$ cat config.mk
export PLATFORM = asap7
export DESIGN_NAME = decoder_138_seq
export DESIGN_NICKNAME = d
export VERILOG_FILES = /design/src/rtl/decoder_138_seq.sv
export SDC_FILE = /design/constraint.sdc
export NUM_CORES = 1
export LEC_CHECK = 0
export BUFFER_PORTS_ARGS = -buffer_cell BUFx3_ASAP7_75t_R
export CAP_MARGIN = 0
export CORE_UTILIZATION = 55
export CORNER = TC
export CTS_CLUSTER_SIZE = 20
export DETAILED_ROUTE_END_ITERATION = 10
export GPL_TIMING_DRIVEN = 1
export HOLD_SLACK_MARGIN = 2.0
export PLACE_DENSITY = 0.82
export SETUP_SLACK_MARGIN = 5.0
export SLEW_MARGIN = 20
export SYNTH_ARGS = -nofsm -noshare
export SYNTH_HDL_FRONTEND = slang
export SYNTH_SLANG_ARGS = --single-unit
$ cat constraint.sdc
# times in ps, capacitances in fF
create_clock -name clk -period 300 [get_ports clk]
set_input_delay 15 -clock clk [delete_from_list [all_inputs] [get_ports clk]]
set_output_delay 15 -clock clk [all_outputs]
set_load 2 [all_outputs]
$ cat src/rtl/decoder_138_seq.sv
// rtl/decoder_138_seq.sv - registered 3-to-8 active-low decoder with 74HC138 enables and scan mode
module decoder_138_seq #(
    parameter int DWELL = 4,
    parameter int CNT_W = 8
) (
    input  logic       clk,
    input  logic       rst,
    input  logic       E1_n,
    input  logic       E2_n,
    input  logic       E3,
    input  logic       mode,
    input  logic [2:0] A,
    input  logic       GS_n,
    output logic [7:0] Y,
    output logic [2:0] addr_q,
    output logic       wrap,
    output logic       active
);

    typedef enum logic [1:0] {
        S_IDLE   = 2'd0,
        S_DIRECT = 2'd1,
        S_SCAN   = 2'd2,
        S_PAUSE  = 2'd3
    } state_t;

    localparam logic [CNT_W-1:0] LAST = CNT_W'(DWELL - 1);

    state_t           state;
    logic [CNT_W-1:0] cnt;
    logic             en;
    logic [7:0]       y_dir;
    logic             last;
    logic [CNT_W-1:0] cnt_step;
    logic [2:0]       addr_step;
    logic [7:0]       y_step;
    logic             wrap_step;

    assign en        = ~E1_n & ~E2_n & E3;
    assign y_dir     = GS_n ? 8'hFF : ~(8'h01 << A);
    assign last      = (cnt == LAST);
    assign cnt_step  = last ? '0 : cnt + 1'b1;
    assign addr_step = last ? addr_q + 3'd1 : addr_q;
    assign y_step    = ~(8'h01 << addr_step);
    assign wrap_step = last && (addr_q == 3'd7);

    // Each branch loads Y and active together so active always mirrors Y != FF.
    always_ff @(posedge clk) begin
        if (rst) begin
            state  <= S_IDLE;
            cnt    <= '0;
            Y      <= 8'hFF;
            addr_q <= 3'd0;
            wrap   <= 1'b0;
            active <= 1'b0;
        end else begin
            wrap <= 1'b0;
            if (!en) begin
                Y      <= 8'hFF;
                active <= 1'b0;
                if (state == S_SCAN || state == S_PAUSE) begin
                    state <= S_PAUSE;
                end else begin
                    state <= S_IDLE;
                    cnt   <= '0;
                end
            end else if (!mode) begin
                state  <= S_DIRECT;
                cnt    <= '0;
                Y      <= y_dir;
                active <= ~GS_n;
                if (!GS_n) addr_q <= A;
            end else if (state == S_SCAN || state == S_PAUSE) begin
                // Resuming from pause counts as a normal scan cycle.
                state  <= S_SCAN;
                cnt    <= cnt_step;
                addr_q <= addr_step;
                Y      <= y_step;
                wrap   <= wrap_step;
                active <= 1'b1;
            end else begin
                state  <= S_SCAN;
                cnt    <= '0;
                addr_q <= 3'd0;
                Y      <= 8'hFE;
                active <= 1'b1;
            end
        end
    end

endmodule

== After elaboration in Yosys (flattened, before gate mapping) ==
Index checks and enable logic that the tools add are counted.

* Output and inout bits: 13
* Logic and storage cells: 47
* Input port bits: 10
* Bits in registers: 23

* Muxes and demuxes: 16
* Bitwise logic cells: 10
* Eq/ne operators: 6
* Shift operators: 2
* Add/subtract/negate cells: 2
* Reductions and logical operators: 5

{| class="wikitable"
|+ Operator list
! kind !! count
|-
| 2-to-1 mux 8 bit || 8
|-
| NOT 8 bit || 2
|-
| left shift 1 x 3 -> 8 bit (first input constant) || 2
|-
| 2-to-1 mux 3 bit || 4
|-
| adder 8 x 1 -> 8 bit (second input constant) || 1
|-
| == test 8 x 2 -> 1 bit (second input constant) || 1
|-
| 2-to-1 mux 2 bit || 3
|-
| NOT 1 bit || 6
|-
| == test 2 bit (second input constant) || 2
|-
| != test 2 bit (second input constant) || 2
|-
| OR reduction 4 bit || 1
|-
| adder 3 x 1 -> 3 bit (second input constant) || 1
|-
| == test 3 bit (second input constant) || 1
|-
| AND 1 bit || 2
|-
| AND reduction 2 bit || 1
|-
| OR reduction 2 bit || 1
|-
| logical AND 1 bit || 1
|-
| logical OR 1 bit || 1
|-
| 2-to-1 mux 1 bit || 1
|}

== Longest topological paths before layout ==
* Depth after elaboration: 6
* Depth in mapped cells: 6
* Gate-level depth less buffers: 5

== Least setup slack after synthesis ==
OpenSTA, ideal clock, no wires.

* Path kind: register to register
* Start point: reg cnt[5]
* End point: reg addr_q[0]
* Setup time: 20.3 ps
* Arrival: 225.2 ps
* Period minus slack after synthesis: 245.4 ps
* Cell stages (with the launch flop): 6
* Buffers on the path: 0
* Data required time: 279.7 ps
* Setup slack: 54.6 ps
* Path through: DFFHQNx1 AND4x2 AND3x4 XNOR2x1 AO221x1 AND3x1

* Longest elaborated chain between the ends: 4

{| class="wikitable"
|+ Ends and longest elaborated chain
! element !! line !! source
|-
| from (decl) || 30 || <nowiki>logic [CNT_W-1:0] cnt;</nowiki>
|-
| from (signal assigned) || 76 || <nowiki>cnt <= cnt_step;</nowiki>
|-
| == test 8 x 2 -> 1 bit || 41 || <nowiki>assign last = (cnt == LAST);</nowiki>
|-
| 2-to-1 mux 3 bit || 43 || <nowiki>assign addr_step = last ? addr_q + 3'd1 : addr_q;</nowiki>
|-
| 2-to-1 mux 3 bit || 73 || <nowiki>end else if (state == S_SCAN || state == S_PAUSE) begin</nowiki>
|-
| 2-to-1 mux 3 bit || 67 || <nowiki>end else if (!mode) begin</nowiki>
|-
| to (signal assigned) || 77 || <nowiki>addr_q <= addr_step;</nowiki>
|-
| to (decl) || 15 || <nowiki>output logic [2:0] addr_q,</nowiki>
|}

No other way between the ends.
A chain may end at the register's enable or synchronous reset.

== Worst setup path after layout ==
* Start point: reg cnt[0]
* End point: reg cnt[7]

* Longest elaborated chain between the ends: 5
* Elaborated cells on any way between the ends: 6
* Classes of those cells: add/sub (1); eq/ne (1); mux (4)

{| class="wikitable"
|+ Ends and longest elaborated chain
! element !! line !! source
|-
| adder 8 x 1 -> 8 bit or == test 8 x 2 -> 1 bit (tied branches) || 42, 41 ||
|-
| 2-to-1 mux 8 bit * || 42 || <nowiki>assign cnt_step = last ? '0 : cnt + 1'b1;</nowiki>
|-
| 2-to-1 mux 8 bit * || 73 ||
|-
| 2-to-1 mux 8 bit * || 67 ||
|-
| 2-to-1 mux 8 bit * || 58 || <nowiki>if (!en) begin</nowiki>
|}

Every way passes the cells marked *; elsewhere a longest branch is shown, timed or not.

==> results.sh <==
export IMPL_critPathCaptureType="register"
export IMPL_status="finished clean"
export IMPL_synth_cell_types=29
export IMPL_syn_nets=157
export IMPL_finalCritPeriodShare_pct=87.6
export IMPL_io_pins=23
export IMPL_wirelength_microns=306
export IMPL_place_inst=204
export IMPL_irDropWorstVdd_uv=4480
export IMPL_p_leak_nw=20.4
export IMPL_vias=1328
export IMPL_crit_path_cell_trace="OR3x1 -> OR5x1 -> XOR2x2 -> AND2x2"
export IMPL_setup_worst_path_start_class="register"
export IMPL_grt_pass1_wl_microns=511
export IMPL_cts_buffers_inserted=3
export IMPL_fin_ws_ps=37.3
export IMPL_skew_ps=4.63
export IMPL_vias_per_cell=6.23
export IMPL_finalSetupViolCount=0
export IMPL_core_sq_um=30.3
export IMPL_grt_start_max_net_pins=13
export IMPL_slew_headroom_pct=74.8
export IMPL_drv_slew=0
export IMPL_worst_pin_slew_ps=80.5
export IMPL_start_util_pct=58.8
export IMPL_avgRoutedWirePerCell_microns=1.44
export IMPL_powerDensity_mw_per_mm2=7050
export IMPL_yosys_register_bits=22
export IMPL_hold_violations=0
export IMPL_dieArea_sq_um=59.2
export IMPL_syn_area_sq_um=17.8
export IMPL_num_antenna_cells=0
export IMPL_route_detailed_drc=0
export IMPL_crit_type="register to register"
export IMPL_min_period_ps=263
export IMPL_worst_hold_path_type="input pin to register"
export IMPL_yosys_warnings=1
export IMPL_max_cap_violations=0
export IMPL_ant_nets=0
export IMPL_fmax_mhz=3810
export IMPL_synthArstFlopShare_pct=0
export IMPL_firstDrtPassIters=4
export IMPL_track_usage_pct=6.50
export IMPL_rows=20
export IMPL_tritoncts="built"
export IMPL_area_delta_synth_final_pct=19.1
export IMPL_insertion_delay_ps=48
export IMPL_path_clk_slew_ps=38
export IMPL_critPathSlowestCell="DFFHQNx1"
export IMPL_fin_nets=184
export IMPL_fin_cells=213
export IMPL_rsz0062_at_grt="false"
export IMPL_synth_area_leaders="DFFHQNx1 36%, INVx1 6.1%, AND3x1 5.4%"
export IMPL_worstHoldPathCells=4
export IMPL_place_gp_congestion=0.485
export IMPL_cts_sinks=22
export IMPL_cts_resized=0
export IMPL_synth_seq_area_share_pct=36.0
export IMPL_fillers=142
export IMPL_syn_inst=147
export IMPL_port_buffers=22
export IMPL_fin_setup_tns_ps=0
export IMPL_synth_flop_cell="DFFHQNx1"
export IMPL_die_h_microns=7.69
export IMPL_drtIter0Drc=30
export IMPL_synth_top_area_cell="DFFHQNx1"
export IMPL_cpPeakStageDelay_ps=85
export IMPL_postSynthAreaPerCell_sq_um=0.121
export IMPL_h_tree_depth=1
export IMPL_postCtsSetupRepairBufs=0
export IMPL_worstPathMaxFanout=7
export IMPL_grt_pass1_vias=1275
export IMPL_die_x_microns=7.69
export IMPL_synth_top_area_share_pct=36.0
export IMPL_critPathArrivalTime_ps=304
export IMPL_layout_drive_gt1_share_pct=34.1
export IMPL_critPathRequiredTime_ps=341
export IMPL_root_buffer="BUFx2"
export IMPL_rr_worst_depth=4
export IMPL_cts_buffer_depth=2
export IMPL_dp_hpwl_microns=248
export IMPL_dpl_worst_slack_ps=39.1
export IMPL_grt_ovfl_total=0
-- per-stage QoR --
step	area, sq um	utilization [%]	power (mW)	hold slack, ps
after global routing	21.2	70.0	0.153	4.00
after floorplan	17.8	-	0.104	12.4
after CTS	21.2	70.0	0.150	3.78
after detailed placement	20.5	67.7	0.110	31.2
final	21.2	70.0	0.150	4.08
after global placement	20.5	67.7	0.110	31.2
-- registers in the layout, indices dropped and copies added (netlist names) --
signal and cells:
active 1, cnt 8, addr_q 3, Y 8, state 1, wrap 1
-- layout make-up --
class / count / area [sq um] / area share, %
clock buffer: 4 / 0.335 / 1.58
sequential: 22 / 6.42 / 30.2
multi-input combinational: 94 / 9.86 / 46.4
timing repair buffer: 28 / 2.38 / 11.2
inverter: 25 / 1.09 / 5.15
tap: 40 / 1.17 / 5.49
-- synth_stat cells, drive strengths merged, types with 2 or more instances --
master and number:
AND2 8, AND3 12, DFFHQN 22, AND4 8
OR5 2, OA211 3, BUF 6, AO21 8
OR4 2, NOR2 7, AND5 2, OAI21 8
OR3 6, OR2 3, AO32 4, OA21 5
INV 25, NAND2 10
-- cell families after synthesis --
group / count (synthesis) / share of synthesized area (%)
compound gates: 31 / 19.6
simple gates: 61 / 33.8
flops: 22 / 36.0
xor+xnor: 2 / 1.88
buf+inv: 31 / 8.75
-- what timing repair did --
| item | 4_1_cts | 5_1_grt |
|---|---|---|
| endpoints found under the setup margin | 0 | 0 |
| hold buffers | 5 | 0 |
| hold endpoints to repair | 8 | 0 |
-- placed cells by master, fill, tap and decap left out --
cell type,n
INVx1,25
BUFx3,23
DFFHQNx1,22
AND3x1,11
NAND2x1,10
AND2x2,8
AO21x1,8
OAI21x1,8
BUFx2,8
AND4x1,6
OR3x1,6
NOR2x1,6
OA21x2,5
AO32x1,4
OR2x2,3
OA211x2,3
AND4x2,2
OR5x1,2
AND5x1,2
NOR2x2,1
NAND3x2,1
OA31x2,1
XOR2x2,1
AND3x4,1
XNOR2x1,1
OR4x1,1
AOI211x1,1
AO221x1,1
OR4x2,1
BUFx4f,1
-- critical path: cells and delay by family, from the launching register on --
| family | cells | cell delay, ps |
|---|---|---|
| flops | 1 | 85 |
| xor+xnor | 1 | 36 |
| simple gates | 3 | 133 |
-- final timing paths --
| kind | startpoint | endpoint | slack [ps] |
|---|---|---|---|
| worst max-delay path | cnt[0] | cnt[7] | 37 |
| worst min-delay path | A[1] | Y[5] | 4 |
| worst max register to register | cnt[0] | cnt[7] | 37 |
| worst min register to register | cnt[4] | cnt[4] | 67 |
-- per-layer routing --
layer | global-route usage, % | up-vias | wire (microns)
M1 | - | 555 | -
M2 | 13.5 | 671 | 112
M3 | 14.1 | 90 | 153
M4 | 2.40 | 12 | 34
M5 | 1.37 | 0 | 6
M6 | 0 | 0 | 0
M7 | 0 | - | 0
-- power breakdown --
part	switching (mW)	internal (mW)	total, mW
logic	0.00907	0.00855	0.0176
clock network	0.0261	0.0164	0.0425
registers	0.00204	0.0875	0.0896
total	0.0372	0.113	0.150
No activity file was read; power rests on OpenSTA's default activity.
